The PDK used here is ASAP7 with modified .lib files: the timing, capacitance and power values were changed, while the .lef, .gds and wire RC files are unchanged. All results below are for the modified .lib, and differ from what the original PDK gives.

$ cat src/rtl/screen_compositor_if.sv
`default_nettype none
// ============================================================================
// Module      : screen_compositor_if
// Description : Bundle of all non-clock signals of the screen compositor.
//               master : screen sources, request controller and font ROM side
//               slave  : the compositor itself
//   frame_start      one-cycle pulse at the start of each frame
//   req_valid        screen-change request strobe
//   req_screen       requested screen index
//   src_font_address per-screen font ROM address
//   src_Red/Green/Blue per-screen colour channels
//   font_address     address to the shared font ROM
//   font_data        combinational data from the shared font ROM
//   font_data_reg    registered font data broadcast to all screens
//   Red/Green/Blue   registered composited pixel colour
//   active_screen    screen currently displayed
//   busy             transition running or request pending
//   req_error        one-cycle pulse for an out-of-range request
// Revision    : 1.0 - initial release
// ============================================================================
interface screen_compositor_if #(
  parameter int NUM_SCREENS = 3,
  parameter int COLOR_W     = 4,
  parameter int FONT_ADDR_W = 11,
  parameter int FONT_DATA_W = 8
);
  localparam int c_sel_w = $clog2(NUM_SCREENS);

  logic                                    frame_start;
  logic                                    req_valid;
  logic [c_sel_w-1:0]                      req_screen;
  logic [NUM_SCREENS-1:0][FONT_ADDR_W-1:0] src_font_address;
  logic [NUM_SCREENS-1:0][COLOR_W-1:0]     src_Red;
  logic [NUM_SCREENS-1:0][COLOR_W-1:0]     src_Green;
  logic [NUM_SCREENS-1:0][COLOR_W-1:0]     src_Blue;
  logic [FONT_ADDR_W-1:0]                  font_address;
  logic [FONT_DATA_W-1:0]                  font_data;
  logic [FONT_DATA_W-1:0]                  font_data_reg;
  logic [COLOR_W-1:0]                      Red;
  logic [COLOR_W-1:0]                      Green;
  logic [COLOR_W-1:0]                      Blue;
  logic [c_sel_w-1:0]                      active_screen;
  logic                                    busy;
  logic                                    req_error;

  modport master (
    output frame_start, req_valid, req_screen, src_font_address,
           src_Red, src_Green, src_Blue, font_data,
    input  font_address, font_data_reg, Red, Green, Blue,
           active_screen, busy, req_error
  );

  modport slave (
    input  frame_start, req_valid, req_screen, src_font_address,
           src_Red, src_Green, src_Blue, font_data,
    output font_address, font_data_reg, Red, Green, Blue,
           active_screen, busy, req_error
  );
endinterface
`default_nettype wire

$ cat src/rtl/screen_compositor.sv
`default_nettype none
// ============================================================================
// Module      : screen_compositor
// Description : Muxes NUM_SCREENS screen sources onto one pixel output and a
//               shared font ROM. Screen changes are requested by strobe and,
//               with FADE_EN=1, performed as a frame-paced fade-out / switch /
//               fade-in sequence; with FADE_EN=0 as a hard cut at frame start.
// Ports       : clk    pixel clock, rising edge
//               rst_n  synchronous active-low reset
//               bus    screen_compositor_if.slave (sources, requests, font
//                      ROM, composited colour and status)
// Revision    : 1.0 - initial release
// ============================================================================
module screen_compositor #(
  parameter int NUM_SCREENS  = 3,
  parameter int COLOR_W      = 4,
  parameter int FONT_ADDR_W  = 11,
  parameter int FONT_DATA_W  = 8,
  parameter int FADE_SHIFT   = 2,
  parameter int FADE_EN      = 1,
  parameter int RESET_SCREEN = 0
) (
  input  logic               clk,
  input  logic               rst_n,
  screen_compositor_if.slave bus
);
  localparam int c_sel_w  = $clog2(NUM_SCREENS);
  localparam int c_lvl_w  = FADE_SHIFT + 1;
  localparam int c_prod_w = COLOR_W + FADE_SHIFT + 1;

  localparam logic [c_lvl_w-1:0] c_level_max  = c_lvl_w'(1 << FADE_SHIFT);
  localparam logic [c_lvl_w-1:0] c_level_one  = c_lvl_w'(1);
  localparam logic [c_lvl_w-1:0] c_level_top  = c_level_max - c_level_one;
  localparam logic [c_sel_w:0]   c_num_scr    = (c_sel_w + 1)'(NUM_SCREENS);
  localparam logic [c_sel_w-1:0] c_reset_scr  = c_sel_w'(RESET_SCREEN);

  typedef enum logic [1:0] {
    S_IDLE     = 2'd0,
    S_FADE_OUT = 2'd1,
    S_SWITCH   = 2'd2,
    S_FADE_IN  = 2'd3
  } state_t;

  state_t               r_state;
  logic [c_lvl_w-1:0]   r_level;
  logic [c_sel_w-1:0]   r_active;
  logic [c_sel_w-1:0]   r_target;
  logic                 r_pend_valid;
  logic [c_sel_w-1:0]   r_pend_screen;
  logic [COLOR_W-1:0]   r_red;
  logic [COLOR_W-1:0]   r_green;
  logic [COLOR_W-1:0]   r_blue;
  logic [FONT_DATA_W-1:0] r_font_data;
  logic                 r_req_error;

  logic w_req_in_range;
  logic w_req_ignore;
  logic w_req_accept;

  // Product is wide enough that level = 2^FADE_SHIFT returns the input exactly.
  function automatic logic [COLOR_W-1:0] scale(input logic [COLOR_W-1:0] c,
                                               input logic [c_lvl_w-1:0] l);
    logic [c_prod_w-1:0] p;
    p = c_prod_w'(c) * c_prod_w'(l);
    return COLOR_W'(p >> FADE_SHIFT);
  endfunction

  assign w_req_in_range = ({1'b0, bus.req_screen} < c_num_scr);
  // Re-requesting the shown screen is a no-op only when nothing else is queued
  // and no transition is running; otherwise it must overwrite the pending slot.
  assign w_req_ignore   = (r_state == S_IDLE) && !r_pend_valid &&
                          (bus.req_screen == r_active);
  assign w_req_accept   = bus.req_valid && w_req_in_range && !w_req_ignore;

  always_ff @(posedge clk) begin
    if (!rst_n) begin
      r_state       <= S_IDLE;
      r_level       <= c_level_max;
      r_active      <= c_reset_scr;
      r_target      <= c_reset_scr;
      r_pend_valid  <= 1'b0;
      r_pend_screen <= c_reset_scr;
      r_red         <= '0;
      r_green       <= '0;
      r_blue        <= '0;
      r_font_data   <= '0;
      r_req_error   <= 1'b0;
    end else begin
      r_font_data <= bus.font_data;
      r_red       <= scale(bus.src_Red[r_active],   r_level);
      r_green     <= scale(bus.src_Green[r_active], r_level);
      r_blue      <= scale(bus.src_Blue[r_active],  r_level);
      r_req_error <= bus.req_valid && !w_req_in_range;

      case (r_state)
        S_IDLE: begin
          // The pending request is moved into r_target when a fade starts, so
          // the slot is free to collect requests made during the transition.
          if (bus.frame_start && r_pend_valid) begin
            r_pend_valid <= 1'b0;
            if (FADE_EN != 0) begin
              r_target <= r_pend_screen;
              r_level  <= c_level_top;
              r_state  <= (c_level_top == '0) ? S_SWITCH : S_FADE_OUT;
            end else begin
              r_active <= r_pend_screen;
            end
          end
        end
        S_FADE_OUT: begin
          if (bus.frame_start) begin
            r_level <= r_level - c_level_one;
            if (r_level == c_level_one) begin
              r_state <= S_SWITCH;
            end
          end
        end
        S_SWITCH: begin
          r_active <= r_target;
          r_state  <= S_FADE_IN;
        end
        S_FADE_IN: begin
          if (bus.frame_start) begin
            r_level <= r_level + c_level_one;
            if (r_level == c_level_top) begin
              r_state <= S_IDLE;
            end
          end
        end
        default: r_state <= S_IDLE;
      endcase

      // A new request takes precedence over the slot being emptied this cycle.
      if (w_req_accept) begin
        r_pend_valid  <= 1'b1;
        r_pend_screen <= bus.req_screen;
      end
    end
  end

  assign bus.font_address  = bus.src_font_address[r_active];
  assign bus.font_data_reg = r_font_data;
  assign bus.Red           = r_red;
  assign bus.Green         = r_green;
  assign bus.Blue          = r_blue;
  assign bus.active_screen = r_active;
  assign bus.busy          = (r_state != S_IDLE) || r_pend_valid;
  assign bus.req_error     = r_req_error;
endmodule
`default_nettype wire

$ cat src/flat_wrapper.sv
// flat-port wrapper written by rule: the top's interface ports become plain ports
module screen_compositor_flat 
#(
  parameter int NUM_SCREENS  = 3,
  parameter int COLOR_W      = 4,
  parameter int FONT_ADDR_W  = 11,
  parameter int FONT_DATA_W  = 8,
  parameter int FADE_SHIFT   = 2,
  parameter int FADE_EN      = 1,
  parameter int RESET_SCREEN = 0
)
  (clk, rst_n, bus_frame_start, bus_req_valid, bus_req_screen, bus_src_font_address, bus_src_Red, bus_src_Green, bus_src_Blue, bus_font_data, bus_font_address, bus_font_data_reg, bus_Red, bus_Green, bus_Blue, bus_active_screen, bus_busy, bus_req_error);
  screen_compositor_if #(.NUM_SCREENS(NUM_SCREENS), .COLOR_W(COLOR_W), .FONT_ADDR_W(FONT_ADDR_W), .FONT_DATA_W(FONT_DATA_W)) bus_i ();
  input  logic clk;
  input  logic rst_n;
  input wire logic [$bits(bus_i.frame_start)-1:0] bus_frame_start;
  input wire logic [$bits(bus_i.req_valid)-1:0] bus_req_valid;
  input wire logic [$bits(bus_i.req_screen)-1:0] bus_req_screen;
  input wire logic [$bits(bus_i.src_font_address)-1:0] bus_src_font_address;
  input wire logic [$bits(bus_i.src_Red)-1:0] bus_src_Red;
  input wire logic [$bits(bus_i.src_Green)-1:0] bus_src_Green;
  input wire logic [$bits(bus_i.src_Blue)-1:0] bus_src_Blue;
  input wire logic [$bits(bus_i.font_data)-1:0] bus_font_data;
  output wire logic [$bits(bus_i.font_address)-1:0] bus_font_address;
  output wire logic [$bits(bus_i.font_data_reg)-1:0] bus_font_data_reg;
  output wire logic [$bits(bus_i.Red)-1:0] bus_Red;
  output wire logic [$bits(bus_i.Green)-1:0] bus_Green;
  output wire logic [$bits(bus_i.Blue)-1:0] bus_Blue;
  output wire logic [$bits(bus_i.active_screen)-1:0] bus_active_screen;
  output wire logic [$bits(bus_i.busy)-1:0] bus_busy;
  output wire logic [$bits(bus_i.req_error)-1:0] bus_req_error;
  assign bus_i.frame_start = bus_frame_start;
  assign bus_i.req_valid = bus_req_valid;
  assign bus_i.req_screen = bus_req_screen;
  assign bus_i.src_font_address = bus_src_font_address;
  assign bus_i.src_Red = bus_src_Red;
  assign bus_i.src_Green = bus_src_Green;
  assign bus_i.src_Blue = bus_src_Blue;
  assign bus_i.font_data = bus_font_data;
  assign bus_font_address = bus_i.font_address;
  assign bus_font_data_reg = bus_i.font_data_reg;
  assign bus_Red = bus_i.Red;
  assign bus_Green = bus_i.Green;
  assign bus_Blue = bus_i.Blue;
  assign bus_active_screen = bus_i.active_screen;
  assign bus_busy = bus_i.busy;
  assign bus_req_error = bus_i.req_error;
  screen_compositor #(.NUM_SCREENS(NUM_SCREENS), .COLOR_W(COLOR_W), .FONT_ADDR_W(FONT_ADDR_W), .FONT_DATA_W(FONT_DATA_W), .FADE_SHIFT(FADE_SHIFT), .FADE_EN(FADE_EN), .RESET_SCREEN(RESET_SCREEN)) u_core (.clk(clk), .rst_n(rst_n), .bus(bus_i));
endmodule
$ cat config.mk
export PLATFORM = asap7
export DESIGN_NAME = screen_compositor_flat
export DESIGN_NICKNAME = d
export VERILOG_FILES = /design/src/rtl/screen_compositor_if.sv /design/src/rtl/screen_compositor.sv /design/src/flat_wrapper.sv
export SDC_FILE = /design/constraint.sdc
export NUM_CORES = 1
export LEC_CHECK = 0
export BUFFER_PORTS_ARGS = -buffer_cell BUFx2_ASAP7_75t_R
export CAP_MARGIN = 25
export CORE_ASPECT_RATIO = 0.7
export CORE_UTILIZATION = 35
export CORNER = TC
export DETAILED_ROUTE_END_ITERATION = 8
export GPL_TIMING_DRIVEN = 0
export HOLD_SLACK_MARGIN = 15.0
export PLACE_DENSITY = 0.67
export SKIP_CTS_REPAIR_TIMING = 1
export SLEW_MARGIN = 10
export SYNTH_ARGS = -nofsm -noshare
export SYNTH_HDL_FRONTEND = slang
export SYNTH_SLANG_ARGS = --single-unit
export TC_NLDM_LIB_FILES = /design/modified/asap7sc7p5t_AO_RVT_TT_nldm_211120.lib /design/modified/asap7sc7p5t_INVBUF_RVT_TT_nldm_220122.lib /design/modified/asap7sc7p5t_OA_RVT_TT_nldm_211120.lib /design/modified/asap7sc7p5t_SIMPLE_RVT_TT_nldm_211120.lib /design/modified/asap7sc7p5t_SEQ_RVT_TT_nldm_220123.lib
$ cat constraint.sdc
# times in ps, capacitances in fF
create_clock -name clk -period 370 [get_ports clk]
set_input_delay 92.5 -clock clk [delete_from_list [all_inputs] [get_ports clk]]
set_output_delay 92.5 -clock clk [all_outputs]
set_load 2 [all_outputs]
$ cat asap7_excerpts/config.mk
# Excerpt of asap7/config.mk
# A value set with ?= is a default, which the design's own settings replace.
export DONT_USE_CELLS          = *x1p*_ASAP7* *xp*_ASAP7*
export DONT_USE_CELLS          += SDF* ICG*
export IO_PLACER_H             ?= M4
export IO_PLACER_V             ?= M5
export MIN_ROUTING_LAYER       ?= M2
export MIN_CLK_ROUTING_LAYER   ?= M4
export MAX_ROUTING_LAYER       ?= M7
$ cat asap7_excerpts/tech.lef
# Excerpt of asap7/lef/asap7_tech_1x_201209.lef
LAYER M1
  TYPE ROUTING ;
  DIRECTION VERTICAL ;
  PITCH 0.036 ;
  WIDTH 0.018 ;
END M1
LAYER M2
  TYPE ROUTING ;
  DIRECTION HORIZONTAL ;
  WIDTH 0.018 ;
  PITCH 0.045 0.036 ;
END M2
LAYER M3
  TYPE ROUTING ;
  DIRECTION VERTICAL ;
  PITCH 0.036 ;
  WIDTH 0.018 ;
END M3
LAYER M4
  TYPE ROUTING ;
  DIRECTION HORIZONTAL ;
  PITCH 0.048 ;
  WIDTH 0.024 ;
END M4
LAYER M5
  TYPE ROUTING ;
  DIRECTION VERTICAL ;
  PITCH 0.048 ;
  WIDTH 0.024 ;
END M5
LAYER M6
  TYPE ROUTING ;
  DIRECTION HORIZONTAL ;
  PITCH 0.064 ;
  WIDTH 0.032 ;
END M6
LAYER M7
  TYPE ROUTING ;
  DIRECTION VERTICAL ;
  PITCH 0.064 ;
  WIDTH 0.032 ;
  TYPE ROUTING ;
  DIRECTION VERTICAL ;
END M7
# Excerpt of asap7/lef/asap7sc7p5t_28_R_1x_220121a.lef
SITE asap7sc7p5t
  CLASS CORE ;
  SIZE 0.054 BY 0.270 ;
END asap7sc7p5t
$ cat asap7_excerpts/setRC.tcl
# Excerpt of asap7/setRC.tcl
# Resistance in kohm and capacitance in fF, per um of wire. Final timing uses extracted values instead.
set_layer_rc -layer M2 -resistance 4.62311E-02 -capacitance 1.84542E-01
set_layer_rc -layer M3 -resistance 3.63251E-02 -capacitance 1.53955E-01
set_layer_rc -layer M4 -resistance 2.03083E-02 -capacitance 1.89434E-01
set_layer_rc -layer M5 -resistance 1.93005E-02 -capacitance 1.71593E-01
set_layer_rc -layer M6 -resistance 1.18619E-02 -capacitance 1.76146E-01
set_layer_rc -layer M7 -resistance 1.25311E-02 -capacitance 1.47030E-01
set_wire_rc -signal -resistance 3.23151E-02 -capacitance 1.73323E-01
set_wire_rc -clock -resistance 5.13971E-02 -capacitance 1.44549E-01
$ cat asap7_excerpts/modified/cells.lib
/* modified .lib (not the original values) */
/* An excerpt, not the whole library; the values are the modified ones that the flow read. Cells:
   for some kinds of gate, the type with the most instances after synthesis of run 1. Some cells of
   the worst setup path after synthesis of run 1 are included. Some of that path's arcs have their
   delay table, with only the index points near the path's slews and loads. Where several tables fit
   an arc's edges, the slowest sets its delay; tables that set no delay on this path are left out.
   The other tables are samples, cut to their first index points. Units and nominal conditions, the
   same in each file, are given once. Other cells, attributes and tables are omitted. */
/* /design/modified/asap7sc7p5t_AO_RVT_TT_nldm_211120.lib (modified) */
library (asap7sc7p5t_AO_RVT_TT_nldm_211120) {
  delay_model : table_lookup;
  capacitive_load_unit (1,ff);
  leakage_power_unit : "1pW";
  time_unit : "1ps";
  voltage_unit : "1V";
  input_threshold_pct_fall : 50;
  input_threshold_pct_rise : 50;
  nom_voltage : 0.7;
  output_threshold_pct_fall : 50;
  output_threshold_pct_rise : 50;
  slew_lower_threshold_pct_fall : 10;
  slew_lower_threshold_pct_rise : 10;
  slew_upper_threshold_pct_fall : 90;
  slew_upper_threshold_pct_rise : 90;
  lu_table_template (delay_template_7x7_x1) {
    variable_1 : input_net_transition;
    variable_2 : total_output_net_capacitance;
  }
  power_lut_template (power_template_7x7_x1) {
    variable_1 : input_transition_time;
    variable_2 : total_output_net_capacitance;
  }
  cell (AO21x1_ASAP7_75t_R) {
    area : 0.08748;
    leakage_power () {
      value : 82.5064;
    }
    pin (Y) {
      direction : output;
      function : "(A1 * A2) + (B)";
      internal_power () {
        related_pin : "B";
        when : "(!A1 * !A2)";
        rise_power (power_template_7x7_x1) {
          index_1 ("5, 10");
          index_2 ("0.72, 1.44, 2.88");
          values ( \
            "0.0970291, 0.100921, 0.104107", \
            "0.0930355, 0.0967075, 0.100011" \
          );
        }
      }
    }
    pin (A1) {
      direction : input;
      capacitance : 0.45038;
    }
    pin (A2) {
      direction : input;
      capacitance : 0.461716;
    }
    pin (B) {
      direction : input;
      capacitance : 0.462297;
    }
  }
  cell (AO32x1_ASAP7_75t_R) {
    area : 0.11664;
    pin (Y) {
      direction : output;
      function : "(A1 * A2 * A3) + (B1 * B2)";
      timing () {
        related_pin : "B2";
        timing_sense : positive_unate;
        timing_type : combinational;
        when : "(A1 * A2 * !A3 * B1)";
        cell_fall (delay_template_7x7_x1) {
          index_1 ("5, 10, 20");
          index_2 ("0.72, 1.44, 2.88");
          values ( \
            "23.7724, 26.6545, 31.3897", \
            "24.9959, 27.851, 32.6192", \
            "27.575, 30.4394, 35.2088" \
          );
        }
      }
    }
    pin (A1) {
      direction : input;
      capacitance : 0.406943;
    }
    pin (A2) {
      direction : input;
      capacitance : 0.337666;
    }
    pin (A3) {
      direction : input;
      capacitance : 0.376915;
    }
    pin (B1) {
      direction : input;
      capacitance : 0.358871;
    }
    pin (B2) {
      direction : input;
      capacitance : 0.324918;
    }
  }
}
/* /design/modified/asap7sc7p5t_INVBUF_RVT_TT_nldm_220122.lib (modified) */
library (asap7sc7p5t_INVBUF_RVT_TT_nldm_211120) {
  lu_table_template (delay_template_7x7_x1) {
    variable_1 : input_net_transition;
    variable_2 : total_output_net_capacitance;
  }
  cell (BUFx2_ASAP7_75t_R) {
    area : 0.0729;
    leakage_power () {
      value : 90.0412;
    }
    pin (Y) {
      direction : output;
      function : "A";
      timing () {
        related_pin : "A";
        timing_sense : positive_unate;
        timing_type : combinational;
        cell_fall (delay_template_7x7_x1) {
          index_1 ("10, 20");
          index_2 ("1.44, 2.88, 5.76");
          values ( \
            "19.3481, 22.2957, 27.3486", \
            "22.8809, 25.7463, 30.7349" \
          );
        }
      }
    }
    pin (A) {
      direction : input;
      capacitance : 0.416738;
    }
  }
  cell (INVx1_ASAP7_75t_R) {
    area : 0.04374;
    leakage_power () {
      value : 36.3227;
    }
    pin (Y) {
      direction : output;
      function : "!A";
      timing () {
        related_pin : "A";
        timing_sense : negative_unate;
        timing_type : combinational;
        cell_rise (delay_template_7x7_x1) {
          index_1 ("5, 10, 20");
          index_2 ("0.72, 1.44");
          values ( \
            "5.38758, 7.67618", \
            "6.7855, 9.0604", \
            "9.0427, 11.9095" \
          );
        }
      }
    }
    pin (A) {
      direction : input;
      capacitance : 0.570334;
    }
  }
}
/* /design/modified/asap7sc7p5t_OA_RVT_TT_nldm_211120.lib (modified) */
library (asap7sc7p5t_OA_RVT_TT_nldm_211120) {
  lu_table_template (delay_template_7x7_x1) {
    variable_1 : input_net_transition;
    variable_2 : total_output_net_capacitance;
  }
  cell (OA211x2_ASAP7_75t_R) {
    area : 0.11664;
    leakage_power () {
      value : 104.574;
    }
    pin (Y) {
      direction : output;
      function : "(A1 * B * C) + (A2 * B * C)";
      timing () {
        related_pin : "A2";
        timing_sense : positive_unate;
        timing_type : combinational;
        cell_fall (delay_template_7x7_x1) {
          index_1 ("10, 20");
          index_2 ("1.44, 2.88, 5.76");
          values ( \
            "30.9138, 34.6349, 40.5993", \
            "33.6459, 37.3628, 43.3348" \
          );
        }
      }
    }
    pin (A1) {
      direction : input;
      capacitance : 0.356307;
    }
    pin (A2) {
      direction : input;
      capacitance : 0.377343;
    }
    pin (B) {
      direction : input;
      capacitance : 0.287483;
    }
    pin (C) {
      direction : input;
      capacitance : 0.295251;
    }
  }
}
/* /design/modified/asap7sc7p5t_SIMPLE_RVT_TT_nldm_211120.lib (modified) */
library (asap7sc7p5t_SIMPLE_RVT_TT_nldm_211120) {
  lu_table_template (delay_template_7x7_x1) {
    variable_1 : input_net_transition;
    variable_2 : total_output_net_capacitance;
  }
  power_lut_template (power_template_7x7_x1) {
    variable_1 : input_transition_time;
    variable_2 : total_output_net_capacitance;
  }
  cell (AND2x2_ASAP7_75t_R) {
    area : 0.08748;
    leakage_power () {
      value : 74.893;
    }
    pin (Y) {
      direction : output;
      function : "(A * B)";
      timing () {
        related_pin : "B";
        timing_sense : positive_unate;
        timing_type : combinational;
        cell_fall (delay_template_7x7_x1) {
          index_1 ("5, 10, 20");
          index_2 ("1.44, 2.88");
          values ( \
            "13.4954, 15.6925", \
            "14.6955, 16.9047", \
            "17.3045, 19.4994" \
          );
        }
      }
      internal_power () {
        related_pin : "B";
        rise_power (power_template_7x7_x1) {
          index_1 ("5, 10");
          index_2 ("1.44, 2.88");
          values ( \
            "0.266147, 0.278196", \
            "0.261007, 0.272924" \
          );
        }
      }
    }
    pin (A) {
      direction : input;
      capacitance : 0.478493;
    }
    pin (B) {
      direction : input;
      capacitance : 0.521059;
    }
  }
  cell (FAx1_ASAP7_75t_R) {
    area : 0.20412;
    leakage_power () {
      value : 116.704;
    }
    pin (CON) {
      direction : output;
      function : "(!A * !B) + (!A * !CI) + (!B * !CI)";
    }
    pin (SN) {
      direction : output;
      function : "(A * B * !CI) + (A * !B * CI) + (!A * B * CI) + (!A * !B * !CI)";
      timing () {
        related_pin : "CON";
        timing_sense : negative_unate;
        timing_type : combinational_fall;
        when : "(A * B * !CI)";
        cell_fall (delay_template_7x7_x1) {
          index_1 ("20, 40, 80");
          index_2 ("0.72, 1.44");
          values ( \
            "14.8543, 18.6601", \
            "19.3838, 24.5651", \
            "25.2506, 32.3812" \
          );
        }
      }
    }
    pin (A) {
      direction : input;
      capacitance : 1.8635;
    }
    pin (B) {
      direction : input;
      capacitance : 2.03664;
    }
    pin (CI) {
      direction : input;
      capacitance : 1.52435;
    }
  }
  cell (NAND2x1_ASAP7_75t_R) {
    area : 0.08748;
    leakage_power () {
      value : 71.1637;
    }
    pin (Y) {
      direction : output;
      function : "(!A) + (!B)";
      timing () {
        related_pin : "A";
        timing_sense : negative_unate;
        timing_type : combinational;
        cell_rise (delay_template_7x7_x1) {
          index_1 ("5, 10");
          index_2 ("0.72, 1.44");
          values ( \
            "10.4809, 13.4747", \
            "12.2134, 15.3055" \
          );
        }
      }
    }
    pin (A) {
      direction : input;
      capacitance : 0.990183;
    }
    pin (B) {
      direction : input;
      capacitance : 0.990331;
    }
  }
  cell (NOR2x1_ASAP7_75t_R) {
    area : 0.08748;
    leakage_power () {
      value : 48.4171;
    }
    pin (Y) {
      direction : output;
      function : "(!A * !B)";
      timing () {
        related_pin : "A";
        timing_sense : negative_unate;
        timing_type : combinational;
        cell_rise (delay_template_7x7_x1) {
          index_1 ("5, 10");
          index_2 ("0.72, 1.44, 2.88");
          values ( \
            "7.40693, 9.64603, 14.0571", \
            "8.60691, 10.8637, 15.2977" \
          );
        }
      }
    }
    pin (A) {
      direction : input;
      capacitance : 0.720979;
    }
    pin (B) {
      direction : input;
      capacitance : 0.73237;
    }
  }
  cell (OR3x1_ASAP7_75t_R) {
    area : 0.08748;
    leakage_power () {
      value : 69.1505;
    }
    pin (Y) {
      direction : output;
      function : "(A) + (B) + (C)";
      timing () {
        related_pin : "A";
        timing_sense : positive_unate;
        timing_type : combinational;
        cell_fall (delay_template_7x7_x1) {
          index_1 ("20, 40");
          index_2 ("0.72, 1.44");
          values ( \
            "23.4282, 26.2619", \
            "27.7512, 30.649" \
          );
        }
      }
    }
    pin (A) {
      direction : input;
      capacitance : 0.396311;
    }
    pin (B) {
      direction : input;
      capacitance : 0.370552;
    }
    pin (C) {
      direction : input;
      capacitance : 0.370743;
    }
  }
  cell (XNOR2x2_ASAP7_75t_R) {
    area : 0.16038;
    leakage_power () {
      value : 170.307;
    }
    pin (Y) {
      direction : output;
      function : "(A * B) + (!A * !B)";
      timing () {
        related_pin : "A";
        timing_sense : positive_unate;
        timing_type : combinational;
        when : "B";
        cell_rise (delay_template_7x7_x1) {
          index_1 ("5, 10, 20");
          index_2 ("1.44, 2.88");
          values ( \
            "18.3222, 21.4143", \
            "19.2882, 22.3799", \
            "21.1692, 24.2507" \
          );
        }
      }
    }
    pin (A) {
      direction : input;
      capacitance : 0.865663;
    }
    pin (B) {
      direction : input;
      capacitance : 0.83691;
    }
  }
}
/* /design/modified/asap7sc7p5t_SEQ_RVT_TT_nldm_220123.lib (modified) */
library (asap7sc7p5t_SEQ_RVT_TT_nldm_220123) {
  lu_table_template (delay_template_7x7) {
    variable_1 : input_net_transition;
    variable_2 : total_output_net_capacitance;
  }
  power_lut_template (passive_power_template_7x1) {
    variable_1 : input_transition_time;
  }
  cell (DFFHQNx1_ASAP7_75t_R) {
    area : 0.2916;
    leakage_power () {
      value : 135.545;
    }
    pin (QN) {
      direction : output;
      function : "IQN";
      timing () {
        related_pin : "CLK";
        timing_sense : non_unate;
        timing_type : rising_edge;
        cell_rise (delay_template_7x7) {
          index_1 ("5, 10, 20");
          index_2 ("0.72, 1.44");
          values ( \
            "36.1019, 39.854", \
            "37.4307, 41.1871", \
            "39.9396, 43.697" \
          );
        }
      }
    }
    pin (CLK) {
      direction : input;
      capacitance : 0.32282;
      internal_power () {
        when : "(!D * !QN)";
        fall_power (passive_power_template_7x1) {
          index_1 ("5, 10");
          values ( \
            "0.625482, 0.621741" \
          );
        }
      }
    }
    pin (D) {
      direction : input;
      capacitance : 0.379999;
    }
    ff (IQN,IQNN) {
      clocked_on : "CLK";
      next_state : "!D";
    }
  }
}
Results with the modified .lib:
## After elaboration in Yosys (flattened, before gate mapping)

Cells that the tools add are included.

| cells by class | value |
|---|---|
| $mul | 3 |
| order comparisons | 2 |
| equality and inequality tests | 11 |
| reduce and logical (&&, ||, !) cells | 19 |
| add/subtract/negate cells | 2 |
| multiplexer cells | 21 |

Operators with widths:

| kind | count |
|---|---|
| binary-select mux 4 bit (select 2 bit) | 3 |
| binary-select mux 11 bit (select 2 bit) | 1 |
| multiplier 4 x 3 -> 6 bit | 3 |
| two-way mux 4 bit | 3 |
| two-way mux 11 bit | 1 |
| two-way mux 2 bit | 5 |
| two-way mux 3 bit | 3 |
| one-hot mux 3 bit (3 select lines) | 1 |
| one-hot mux 2 bit (4 select lines) | 1 |
| logical AND 1 bit | 6 |
| inequality test 2 bit, second input constant | 3 |
| nonzero test 2 bit | 3 |
| AND reduction 5 bit | 1 |
| equality test 2 bit, second input constant | 2 |
| inequality test 2 x 1 -> 1 bit, second input constant | 2 |
| AND reduction 2 bit | 2 |
| AND reduction 4 bit | 1 |
| adder 3 x 1 -> 3 bit, second input constant | 1 |
| equality test 3 x 1 -> 1 bit, second input constant | 1 |
| equality test 3 x 2 -> 1 bit, second input constant | 1 |
| logical NOT 1 bit | 3 |
| less-than comparator 2 x 3 -> 1 bit, second input constant | 1 |
| two-way mux 1 bit | 3 |
| nonzero test 3 bit | 1 |
| other kinds (6) | 6 |

| word-level totals | value |
|---|---|
| logic and storage cells | 69 |
| output and inout port bits | 35 |
| register bits | 33 |

## Logic depth before layout (Yosys ltp)

Gate-level depths: netlist of run 1.

| logic depth | value |
|---|---|
| depth after elaboration | 7 |
| depth in mapped cells | 13 |
| gate-level depth less buffers | 10 |

## Worst setup path after synthesis of run 1

Ideal clock, no wire load.

| timing path | value |
|---|---|
| path type | in2reg |
| start point | input port bus_src_Red[0] |
| end point | register u_core.r_red[3], in the netlist u_core.bus.Red[3] |
| data required time | 354.3 ps |
| path slack | -26.5 ps |
| data arrival time | 380.8 ps |
| cell stages on the path | 11 |
| buffers on the path | 2 |
| cells stage by stage | AND2x2 AO21x1 OA211x2 BUFx2 FAx1 OR3x1 BUFx3 MAJx2 AO32x1 OR3x1 AOI21x1 |

| on the way | value |
|---|---|
| longest elaborated chain between the ends | 3 |

RTL lines:

| element | RTL line | text |
|---|---|---|
| from (decl) | flat_wrapper.sv:20 | `input wire logic [$bits(bus_i.src_Red)-1:0] bus_src_Red;` |
| binary-select mux 4 bit (select 2 bit) | screen_compositor.sv:90 | `r_red <= scale(bus.src_Red[r_active], r_level);` |
| two-way mux 4 bit (implied by the code) | screen_compositor.sv:90 |  |
| multiplier 4 x 3 -> 6 bit | screen_compositor.sv:64 | `p = c_prod_w'(c) * c_prod_w'(l);` |
| to (signal assigned) | screen_compositor.sv:90 |  |
| to (decl) | screen_compositor.sv:50 | `logic [COLOR_W-1:0] r_red;` |

No other way between the ends. The select of a mux whose other input is x is not followed.
A chain may end at the register's enable or synchronous reset.

## Worst setup path in the final report of run 1

| timing path | value |
|---|---|
| start point | register u_core.r_active[1], in the netlist u_core.bus.active_screen[1] |
| end point | register u_core.r_red[2], in the netlist u_core.bus.Red[2] |

| on the way | value |
|---|---|
| longest elaborated chain between the ends | 3 |

RTL lines:

| element | RTL line | text |
|---|---|---|
| from (decl) | screen_compositor.sv:46 | `logic [c_sel_w-1:0] r_active;` |
| from (signal assigned) | screen_compositor.sv:79 | `r_active <= c_reset_scr;` |
| from (signal assigned) | screen_compositor.sv:106 | `r_active <= r_pend_screen;` |
| from (signal assigned) | screen_compositor.sv:119 | `r_active <= r_target;` |
| binary-select mux 4 bit (select 2 bit) | screen_compositor.sv:90 |  |
| two-way mux 4 bit (implied by the code) | screen_compositor.sv:90 |  |
| multiplier 4 x 3 -> 6 bit | screen_compositor.sv:64 |  |

No other way between the ends. The select of a mux whose other input is x is not followed.

## The excerpt's cells in the synthesized netlist of run 1

Instances and area:

| library cell | count | area of all instances (µm²) |
|---|---|---|
| AND2x2 | 42 | 3.674 |
| INVx1 | 38 | 1.662 |
| DFFHQNx1 | 33 | 9.623 |
| AO21x1 | 33 | 2.887 |
| BUFx2 | 23 | 1.677 |
| NOR2x1 | 17 | 1.487 |
| OA211x2 | 14 | 1.633 |
| XNOR2x2 | 12 | 1.925 |
| NAND2x1 | 12 | 1.050 |
| OR3x1 | 11 | 0.962 |
| FAx1 | 6 | 1.225 |
| AO32x1 | 2 | 0.233 |
| types not in the excerpt (22) | 94 | 11.402 |
| all cells | 337 | 39.439 |

## Worst setup path after synthesis of run 1, arc by arc

Ideal clock, no wire load.

| launch | value |
|---|---|
| path type | in2reg |
| arrival at the input port | 92.5 ps |

Arcs:

| library cell | timing arc | edges | slew at the input (ps) | fanout | output load (fF) | arc delay (ps) | output arrival (ps) |
|---|---|---|---|---|---|---|---|
| AND2x2 | B -> Y | fall -> fall | 0.0 | 1 | 0.46 | 10.8 | 103.3 |
| AO21x1 | B -> Y | fall -> fall | 4.9 | 2 | 1.07 | 18.5 | 121.8 |
| OA211x2 | A2 -> Y | fall -> fall | 10.1 | 1 | 0.42 | 28.3 | 150.1 |
| BUFx2 | A -> Y | fall -> fall | 11.4 | 1 | 1.86 | 20.7 | 170.8 |
| FAx1 | A -> CON | fall -> rise | 10.6 | 4 | 3.27 | 43.9 | 214.6 |
| FAx1 | CON -> SN | rise -> fall | 79.8 | 2 | 1.31 | 31.0 | 245.7 |
| OR3x1 | A -> Y | fall -> fall | 37.9 | 1 | 0.49 | 26.4 | 272.1 |
| BUFx3 | A -> Y | fall -> fall | 8.8 | 5 | 4.02 | 20.8 | 292.8 |
| MAJx2 | B -> Y | fall -> fall | 13.2 | 1 | 0.32 | 29.9 | 322.7 |
| AO32x1 | B2 -> Y | fall -> fall | 10.6 | 2 | 1.07 | 26.5 | 349.2 |
| OR3x1 | B -> Y | fall -> fall | 11.8 | 1 | 0.78 | 23.1 | 372.4 |
| AOI21x1 | A2 -> Y | fall -> rise | 9.8 | 1 | 0.38 | 8.5 | 380.8 |

| end of the path | value |
|---|---|
| data arrival time | 380.8 ps |
| data required time | 354.3 ps |
| path slack | -26.5 ps |

Results with the modified .lib:
==> results of run 1 <==
## cell type report
cell class,count,area (um^2),area share
inverter,40,1.79,0.0338
multi-input combinational,232,25.1,0.473
timing repair buffer,139,10.6,0.199
buffer,29,3.08,0.0580
sequential,33,9.62,0.182
tap,64,1.87,0.0352
clock buffer,8,0.991,0.0187
## kinds of logic (layout without fill, tap and decap cells)
group	after synthesis	after routing
buffers and inverters	72	216
flip-flops	33	33
AO/OA/AOI/OAI	87	87
AND/OR/NAND/NOR	116	116
XOR/XNOR	17	17
adder cells (fa/ha/maj)	12	12
## synth_stat cells, types with 5 or more instances
cell | n | area share
OR2x2 | 9 | 0.020
AND3x1 | 11 | 0.024
AOI22x1 | 5 | 0.018
AO21x1 | 33 | 0.073
FAx1 | 6 | 0.031
XNOR2x2 | 12 | 0.049
MAJx2 | 6 | 0.020
DFFHQNx1 | 33 | 0.24
AND2x2 | 42 | 0.093
NOR2x1 | 17 | 0.038
OR3x1 | 11 | 0.024
BUFx2 | 23 | 0.043
INVx1 | 38 | 0.042
AO22x1 | 11 | 0.037
OR4x1 | 6 | 0.016
OA211x2 | 14 | 0.041
AOI21x1 | 13 | 0.038
NAND2x1 | 12 | 0.027
## stage by stage
stage | instances | utilization | power [mW]
after floorplan | 337 | - | 0.228
after global placement | 518 | 0.458 | 0.264
after detailed placement | 518 | 0.458 | 0.265
after CTS | 526 | 0.467 | 0.358
after global routing | 545 | 0.486 | 0.371
final | 545 | 0.486 | 0.361
## where the power goes
| group | internal [mW] | switching [mW] | total (mW) |
|---|---|---|---|
| logic | 0.0886 | 0.0444 | 0.133 |
| clock network | 0.0668 | 0.0289 | 0.0957 |
| registers | 0.128 | 0.00372 | 0.132 |
| total | 0.284 | 0.0770 | 0.361 |
## worst paths after layout
| kind | depth (start not counted) | slack [ps] | endpoint |
|---|---|---|---|
| min | 2 | 57 | u_core.bus.font_data_reg[6]$_SDFF_PN0_ |
| max reg2reg | 13 | -18 | u_core.bus.Red[2]$_SDFF_PN0_ |
| max | 13 | -18 | u_core.bus.Red[2]$_SDFF_PN0_ |
| min reg2reg | 2 | 57 | u_core.r_pend_valid$_SDFFE_PN0P_ |
## layer usage
layer	GRT usage	wire (um)	vias to the layer above
M2	0.152	346	1700
M1	-	-	1382
M3	0.129	417	220
M7	0	0	-
M6	0	0	0
M4	0.0283	91	91
M5	0.0449	99	2
## worst max-delay path: cells and delay by family, from the launching register on
kind	cells	cell delay, ps
AOI/OAI and AO/OA	1	27
xor gates and xnor gates	2	57
adders and majority gates	2	106
buffers and inverters	4	76
DFF	1	44
and+or+nand+nor	4	65
==> results.py, run 1 <==
metrics = {
    "sta": {
        "final_hold_viol_count": 0,
        "finClkSkew_ps": 2.37,
        "rsz0062_at_grt": "true",
        "maxSlewViolCount": 0,
        "fin_setup_tns_ps": -40.7,
        "period_share": 1.05,
        "setup_violations": 3,
        "slew_headroom": 0.740,
        "final.setup.worst_slack_ps": -18.3,
        "fmax_mhz": 2580,
        "fin_crit_ps": 388,
        "tightest_slew_ps": 83.3,
        "hold_ws_ps": 56.7,
    },
    "cells_and_area": {
        "final_common_cell": "BUFx2",
        "fin_area_um2": 53.0,
        "nNetsFinal": 569,
        "n_antenna_cell": 0,
        "mostFrequentLayoutCells": "BUFx2, AND2x2, INVx1",
        "largest_reg_flops": 8,
        "area_delta_synth_final_pct": 34.4,
        "fill_cells": 571,
        "drive_gt1_frac": 0.557,
    },
    "synth": {
        "synth_comb_area_leader": "simple AND/OR/NAND/NOR gates",
        "syn_area_per_cell_um2": 0.117,
        "ys_warn_count": 1,
        "ys.flop_type": "DFFHQNx1",
        "synth_cell_type_count": 34,
        "synthXorXnorAreaFrac": 0.0706,
        "seq_area_frac_synth": 0.244,
        "synth_compound_area_frac": 0.242,
        "synth_nets": 426,
        "async_flop_share": 0,
        "syn_inst": 337,
        "synth-simple-area-share": 0.268,
        "ys_ff_latch": 33,
        "syn-cell-area_um2": 39.4,
        "synth-adder-area-share": 0.0510,
    },
    "detailed_routing": {
        "dr.pass1.iters": 4,
        "routed_wl_um": 954,
        "ant_nets": 0,
        "detail_route.wl_per_cell_um": 1.75,
        "first_iter_violations": 63,
        "routed_via_density": 6.23,
        "drc": 0,
        "vias": 3395,
    },
    "setup_path": {
        "cpMostUsedCell": "BUFx12f",
        "cp-start-kind": "flip-flop",
        "r2r-start": "u_core.bus.active_screen[1]$_SDFFE_PN0P_",
        "cp_slowest_cell": "FAx1",
        "crit_path_cell_trace": "BUFx12f -> BUFx12f -> BUFx12f -> NAND2x2 -> OA211x2 -> NOR3x1 -> FAx1 -> OR3x1 -> BUFx6f -> FAx1 -> XNOR2x2 -> XNOR2x2 -> AND2x2",
        "cpPeakStageDelay_ps": 80,
        "critPathKind": "flip-flop to flip-flop",
        "critPathLaunch": "u_core.bus.active_screen[1]$_SDFFE_PN0P_",
        "end_kind": "flip-flop",
        "worstPathRequired_ps": 411,
        "critPathMaxFanout": 8,
        "arrival_ps": 429,
    },
    "floorplan": {
        "die_area_um2": 160,
        "core_area_um2": 109,
        "chipWidth_um": 14.7,
        "die_h_um": 10.9,
        "boundaryPins": 118,
        "initial_core_util": 0.361,
        "std_cell_rows": 32,
    },
    "cts": {
        "cts.clk_slew.worst_paths_ps": 18,
        "htreeDepth": 2,
        "cts-buffers-inserted": 5,
        "cts_tree": "built",
        "cts_root_buf": "BUFx4",
        "cts.path.max_buffers": 2,
        "clock_latency_ps": 50,
        "clock_sinks": 33,
    },
    "worst_hold_path": {
        "min-delay-path-class": "input pin to flip-flop",
        "hold_start": "bus_font_data[6]",
    },
    "place": {
        "pre_cts_ws_ps": -48.3,
        "hpwl_um": 783,
        "placed_area_um2": 50.0,
        "io_buffers": 117,
        "gp_congestion": 0.532,
    },
    "global_route": {
        "grt_overflow_total": 0,
        "grt_max_degree": 11,
        "grt_pass1_wl_um": 1480,
        "grt_pass1_vias": 3222,
        "grt_usage": 0.0717,
    },
    "power_and_ir_drop": {
        "power.density_nw_per_um2": 6800,
        "ir_drop_mv": 2.48,
        "power_leakage_nw": 32.7,
    },
    "run": {
        "cap_violations": 0,
    },
    "outcome": {
        "violations": "negative setup slack",
        "status": "finished, violations left",
    },
}
Power figures use the tool's default switching activity.
==> run 2, diff against run 1 <==
==> constraint.sdc (replaced) <==
# times in ps, capacitances in fF
create_clock -name clk -period 370 [get_ports clk]
set_input_delay 92.5 -clock clk [delete_from_list [all_inputs] [get_ports clk]]
set_output_delay 92.5 -clock clk [all_outputs]
set_load 10 [all_outputs]
Results with the modified .lib:
==> run 2 against run 1 <==
Net effect:
- cell area is 1.4% lower
- critical path depth stayed put
- largest power group unchanged
- clock power is 19% lower
- the run still ends with negative setup slack unresolved
==> results.py, run 2 (synthesized netlist as in run 1, its figures left out) <==
metrics = {
    "setup_path": {
        "crit_path_cell_trace": "BUFx12f -> BUFx12f -> BUFx12f -> NAND2x2 -> OA211x2 -> NOR3x1 -> FAx1 -> OR3x1 -> BUFx6f -> FAx1 -> XNOR2x2 -> XNOR2x2 -> AND2x2",
        "cpMostUsedCell": "BUFx12f",
        "cp_slowest_cell": "FAx1",
        "worstPathRequired_ps": 412,
        "critPathMaxFanout": 8,
        "rr_worst_depth": 13,
        "critPathKind": "flip-flop to flip-flop",
        "rrSetupSlack_ps": -26,
        "cp-start-kind": "flip-flop",
        "end_kind": "flip-flop",
        "cpPeakStageDelay_ps": 88,
        "arrival_ps": 437,
    },
    "cts": {
        "cts_tree": "built",
        "clock_sinks": 33,
        "htreeDepth": 2,
        "cts_root_buf": "BUFx4",
        "cts.clk_slew.worst_paths_ps": 17,
        "cts.path.max_buffers": 2,
        "clock_latency_ps": 50,
        "cts-buffers-inserted": 5,
    },
    "detailed_routing": {
        "ant_nets": 0,
        "vias": 3337,
        "routed_via_density": 6.19,
        "drc": 0,
        "dr.pass1.iters": 4,
        "detail_route.wl_per_cell_um": 1.74,
        "routed_wl_um": 939,
        "first_iter_violations": 77,
    },
    "floorplan": {
        "chipWidth_um": 14.7,
        "die_h_um": 10.9,
        "core_area_um2": 109,
        "std_cell_rows": 32,
        "boundaryPins": 118,
        "die_area_um2": 160,
        "initial_core_util": 0.361,
    },
    "cells_and_area": {
        "n_antenna_cell": 0,
        "mostFrequentLayoutCells": "BUFx2, AND2x2, INVx1",
        "final_common_cell": "BUFx2",
        "area_delta_synth_final_pct": 32.6,
        "final_cells": 539,
        "fin_area_um2": 52.3,
        "nNetsFinal": 563,
        "largest_reg_flops": 8,
        "drive_gt1_frac": 0.552,
    },
    "sta": {
        "period_share": 1.07,
        "final_hold_viol_count": 0,
        "fmax_mhz": 2530,
        "fin_crit_ps": 396,
        "tightest_slew_ps": 95.2,
        "setup_violations": 3,
        "rsz0062_at_grt": "true",
        "slew_headroom": 0.702,
        "hold_ws_ps": 57.0,
        "final.setup.worst_slack_ps": -25.7,
        "maxSlewViolCount": 0,
        "finClkSkew_ps": 1.81,
    },
    "global_route": {
        "grt_pass1_wl_um": 1490,
        "grt_pass1_vias": 3357,
        "grt_max_degree": 11,
        "grt_overflow_total": 0,
        "grt_usage": 0.0722,
    },
    "power_and_ir_drop": {
        "ir_drop_mv": 1.72,
        "seqPwrFrac": 0.354,
        "p_int_mw": 0.267,
        "p_sw_mw": 0.105,
        "power.density_nw_per_um2": 7120,
        "power_leakage_nw": 31.6,
        "combPwrFrac": 0.437,
        "netSwitchingFraction": 0.281,
        "p_total_mw": 0.372,
        "clkPwrFrac": 0.209,
    },
    "place": {
        "pre_cts_ws_ps": -53.5,
        "dp.cells": 518,
        "hpwl_um": 772,
        "placed_area_um2": 50.0,
        "io_buffers": 117,
        "gp_congestion": 0.532,
    },
    "run": {
        "cap_violations": 0,
    },
    "worst_hold_path": {
        "min-delay-path-class": "flip-flop to flip-flop",
        "holdPathStages": 2,
    },
    "outcome": {
        "status": "finished, violations left",
        "violations": "negative setup slack",
    },
}
## run 2: cell count changes in the layout (fill, tap and decap cells not counted)
cell    previous run  this run
BUFx2            139       129
BUFx3             21        27
BUFx10             2         0
BUFx6f             4         2
AND2x2            40        41
AND2x4             3         2
BUFx8              0         1
INVx2              1         2
## run 2: path summary, 6_finish.rpt
kind	from	to
setup / recovery	u_core.bus.active_screen[1]$_SDFFE_PN0P_	u_core.bus.Red[2]$_SDFF_PN0_
hold / removal	u_core.r_pend_valid$_SDFFE_PN0P_	u_core.r_pend_valid$_SDFFE_PN0P_
setup reg to reg	u_core.bus.active_screen[1]$_SDFFE_PN0P_	u_core.bus.Red[2]$_SDFF_PN0_
hold reg to reg	u_core.r_pend_valid$_SDFFE_PN0P_	u_core.r_pend_valid$_SDFFE_PN0P_
## run 2: critical path, delay by kind of cell, from the launching register on
kind | cells | cell delay, ps
adders and majority gates | 2 | 113
DFF | 1 | 44
AOI/OAI and AO/OA | 1 | 27
buffers and inverters | 4 | 75
and+or+nand+nor | 4 | 65
xor gates and xnor gates | 2 | 58
## run 2: area by class of cell
cell class                 count  area (um^2)
timing repair buffer         133         10.1
tap                           64         1.87
clock inverter                 1       0.0583
buffer                        29         3.05
fill                         557         56.9
clock buffer                   7        0.758
sequential                    33         9.62
multi-input combinational    232         25.0
inverter                      40         1.79
## run 2: metrics by stage
stage,TNS (ps),utilization
floorplan,-33.3,-
global placement,-163,0.458
detailed placement,-198,0.458
CTS,-78.8,0.465
global route,-86.0,0.479
finish,-50.0,0.479
## run 2: per-layer routing
layer  up-vias  routed length, um  GRT usage  part of all wire
M6           0                  0          0                 0
M2        1657                348      0.155              0.37
M1        1371                  -          -                 -
M5           0                 95     0.0446              0.10
M4          94                 94     0.0283              0.10
M3         215                400      0.129              0.43
M7           -                  0          0                 0
## run 2: power by group through the flow
stage               Clock, mW  Combinational (mW)  Sequential [mW]
finish                 0.0778               0.162            0.132
global route           0.0822               0.168            0.132
CTS                    0.0786               0.159            0.132
detailed placement          0               0.158            0.136
global placement            0               0.157            0.136
floorplan                   0               0.121            0.135
==> run 3, diff against run 2 <==
--- a/config.mk
+++ b/config.mk
@@ -10,6 +10,7 @@
 export CORE_ASPECT_RATIO = 0.7
 export CORE_UTILIZATION = 35
 export CORNER = TC
+export CTS_BUF_LIST = BUFx8_ASAP7_75t_R
 export DETAILED_ROUTE_END_ITERATION = 8
 export GPL_TIMING_DRIVEN = 0
 export HOLD_SLACK_MARGIN = 15.0
Results with the modified .lib:
==> run 3 against run 2 <==
Net effect:
- total power rose by 7.7%
- the run still ends with negative setup slack unresolved
- clock skew down 0.56 ps
- global-route usage is 0.057 points higher
- critical path depth unchanged
- count of clock-buffer cells in the layout decreased by 1
- sequential share of layout area shrank 0.15 points
- setup slack improved by 2.5 ps
- clock power increased by 36%
- final cell count increased by 0.19%
- largest cell class unchanged
- combinational power is essentially flat
- sequential power is essentially flat
==> results.py, run 3 (synthesized netlist as in run 1, its figures left out) <==
metrics = {
    "outcome": {
        "status": "finished, violations left",
        "violations": "negative setup slack",
    },
    "setup_path": {
        "rr_worst_depth": 13,
        "rrSetupSlack_ps": -23,
        "worstPathRequired_ps": 405,
        "cp_slowest_cell": "FAx1",
        "cpMostUsedCell": "BUFx12f",
        "end_kind": "flip-flop",
        "critPathMaxFanout": 8,
        "cp-start-kind": "flip-flop",
        "arrival_ps": 429,
        "critPathKind": "flip-flop to flip-flop",
        "cpPeakStageDelay_ps": 87,
        "crit_path_cell_trace": "BUFx12f -> BUFx12f -> BUFx12f -> NAND2x2 -> OA211x2 -> NOR3x1 -> FAx1 -> OR3x1 -> BUFx6f -> FAx1 -> XNOR2x2 -> XNOR2x2 -> AND2x2",
    },
    "detailed_routing": {
        "ant_nets": 0,
        "vias": 3320,
        "drt-m2-wl_um": 343,
        "routed_via_density": 6.15,
        "routed_wl_um": 931,
        "dr_wl_m4_um": 97,
        "wl_m3_um": 392,
        "drc": 0,
        "detail_route.wl_per_cell_um": 1.72,
        "first_iter_violations": 61,
        "dr.pass1.iters": 4,
    },
    "sta": {
        "hold_ws_ps": 57.7,
        "fin_setup_tns_ps": -44.2,
        "final.setup.worst_slack_ps": -23.3,
        "finClkSkew_ps": 1.25,
        "final_hold_viol_count": 0,
        "maxSlewViolCount": 0,
        "rsz0062_at_grt": "true",
        "fin_crit_ps": 393,
        "setup_violations": 3,
        "slew_headroom": 0.711,
        "tightest_slew_ps": 92.6,
        "fmax_mhz": 2540,
        "period_share": 1.06,
    },
    "floorplan": {
        "die_h_um": 10.9,
        "core_area_um2": 109,
        "initial_core_util": 0.361,
        "std_cell_rows": 32,
        "boundaryPins": 118,
        "die_area_um2": 160,
        "chipWidth_um": 14.7,
    },
    "cells_and_area": {
        "fin_area_um2": 52.7,
        "nNetsFinal": 564,
        "drive_gt1_frac": 0.550,
        "mostFrequentLayoutCells": "BUFx2, AND2x2, INVx1",
        "final_common_cell": "BUFx2",
        "fin_util": 0.483,
        "area_delta_synth_final_pct": 33.6,
        "largest_reg_flops": 8,
        "n_antenna_cell": 0,
    },
    "cts": {
        "cts_root_buf": "BUFx8",
        "clock_latency_ps": 43,
        "cts-buffers-inserted": 5,
        "cts_tree": "built",
        "htreeDepth": 2,
        "cts.clk_slew.worst_paths_ps": 12,
        "cts.path.max_buffers": 2,
        "clock_sinks": 33,
    },
    "power_and_ir_drop": {
        "power_leakage_nw": 32.1,
        "p_total_mw": 0.401,
        "ir_drop_mv": 1.97,
        "power.density_nw_per_um2": 7600,
    },
    "global_route": {
        "grt_pass1_wl_um": 1490,
        "grt_max_degree": 11,
        "grt_usage": 0.0728,
        "grt_pass1_vias": 3353,
        "grt_overflow_total": 0,
    },
    "place": {
        "placed_area_um2": 50.0,
        "io_buffers": 117,
        "hpwl_um": 772,
        "gp_congestion": 0.532,
    },
    "run": {
        "cap_violations": 0,
    },
    "worst_hold_path": {
        "holdPathStages": 2,
        "min-delay-path-class": "flip-flop to flip-flop",
    },
}
run 3: power breakdown:
group | leakage, nW | internal [mW] | switching [mW]
Combinational | 26.7 | 0.0896 | 0.0725
Clock | 1.00 | 0.0758 | 0.0298
Sequential | 4.39 | 0.129 | 0.00364
run 3: per-stage QoR:
| stage | worst slack, ps | cells |
|---|---|---|
| 2_1_floorplan | -16.6 | 337 |
| 3_3_place_gp | -45.6 | 518 |
| 3_5_place_dp | -53.5 | 518 |
| 4_1_cts | -33.9 | 526 |
| 5_1_grt | -34.8 | 540 |
| 6_report | -23.3 | 540 |
run 3: area by class of cell:
cell class / instances / area (um^2)
well taps: 64 / 1.87
flip-flops and latches: 33 / 9.62
inverters: 40 / 1.79
repair buffers: 133 / 10.1
plain buffers: 30 / 3.13
clock buffers: 6 / 1.05
multi-input cells: 232 / 25.0
clock inverters: 2 / 0.102
fillers: 552 / 56.5
run 3: final timing paths:
kind,from,end
max reg2reg,u_core.bus.active_screen[1]$_SDFFE_PN0P_,u_core.bus.Red[2]$_SDFF_PN0_
min,u_core.r_pend_valid$_SDFFE_PN0P_,u_core.r_pend_valid$_SDFFE_PN0P_
max,u_core.bus.active_screen[1]$_SDFFE_PN0P_,u_core.bus.Red[2]$_SDFF_PN0_
min reg2reg,u_core.r_pend_valid$_SDFFE_PN0P_,u_core.r_pend_valid$_SDFFE_PN0P_
run 3: per-layer routing:
metal  track usage  part of all wire  vias up
M1               -                 -     1373
M2           0.155              0.37     1642
M3           0.128              0.42      210
M4          0.0291              0.10       95
M5          0.0477              0.11        0
M6               0                 0        0
M7               0                 0        -
run 3: critical path: cells and delay by family, from the launching register on:
| family | cells | cell delay (ps) |
|---|---|---|
| flip-flops | 1 | 43 |
| adder cells (fa/ha/maj) | 2 | 112 |
| buffers and inverters | 4 | 75 |
| AO/OA/AOI/OAI | 1 | 27 |
| XOR/XNOR | 2 | 57 |
| AND/OR/NAND/NOR | 4 | 65 |
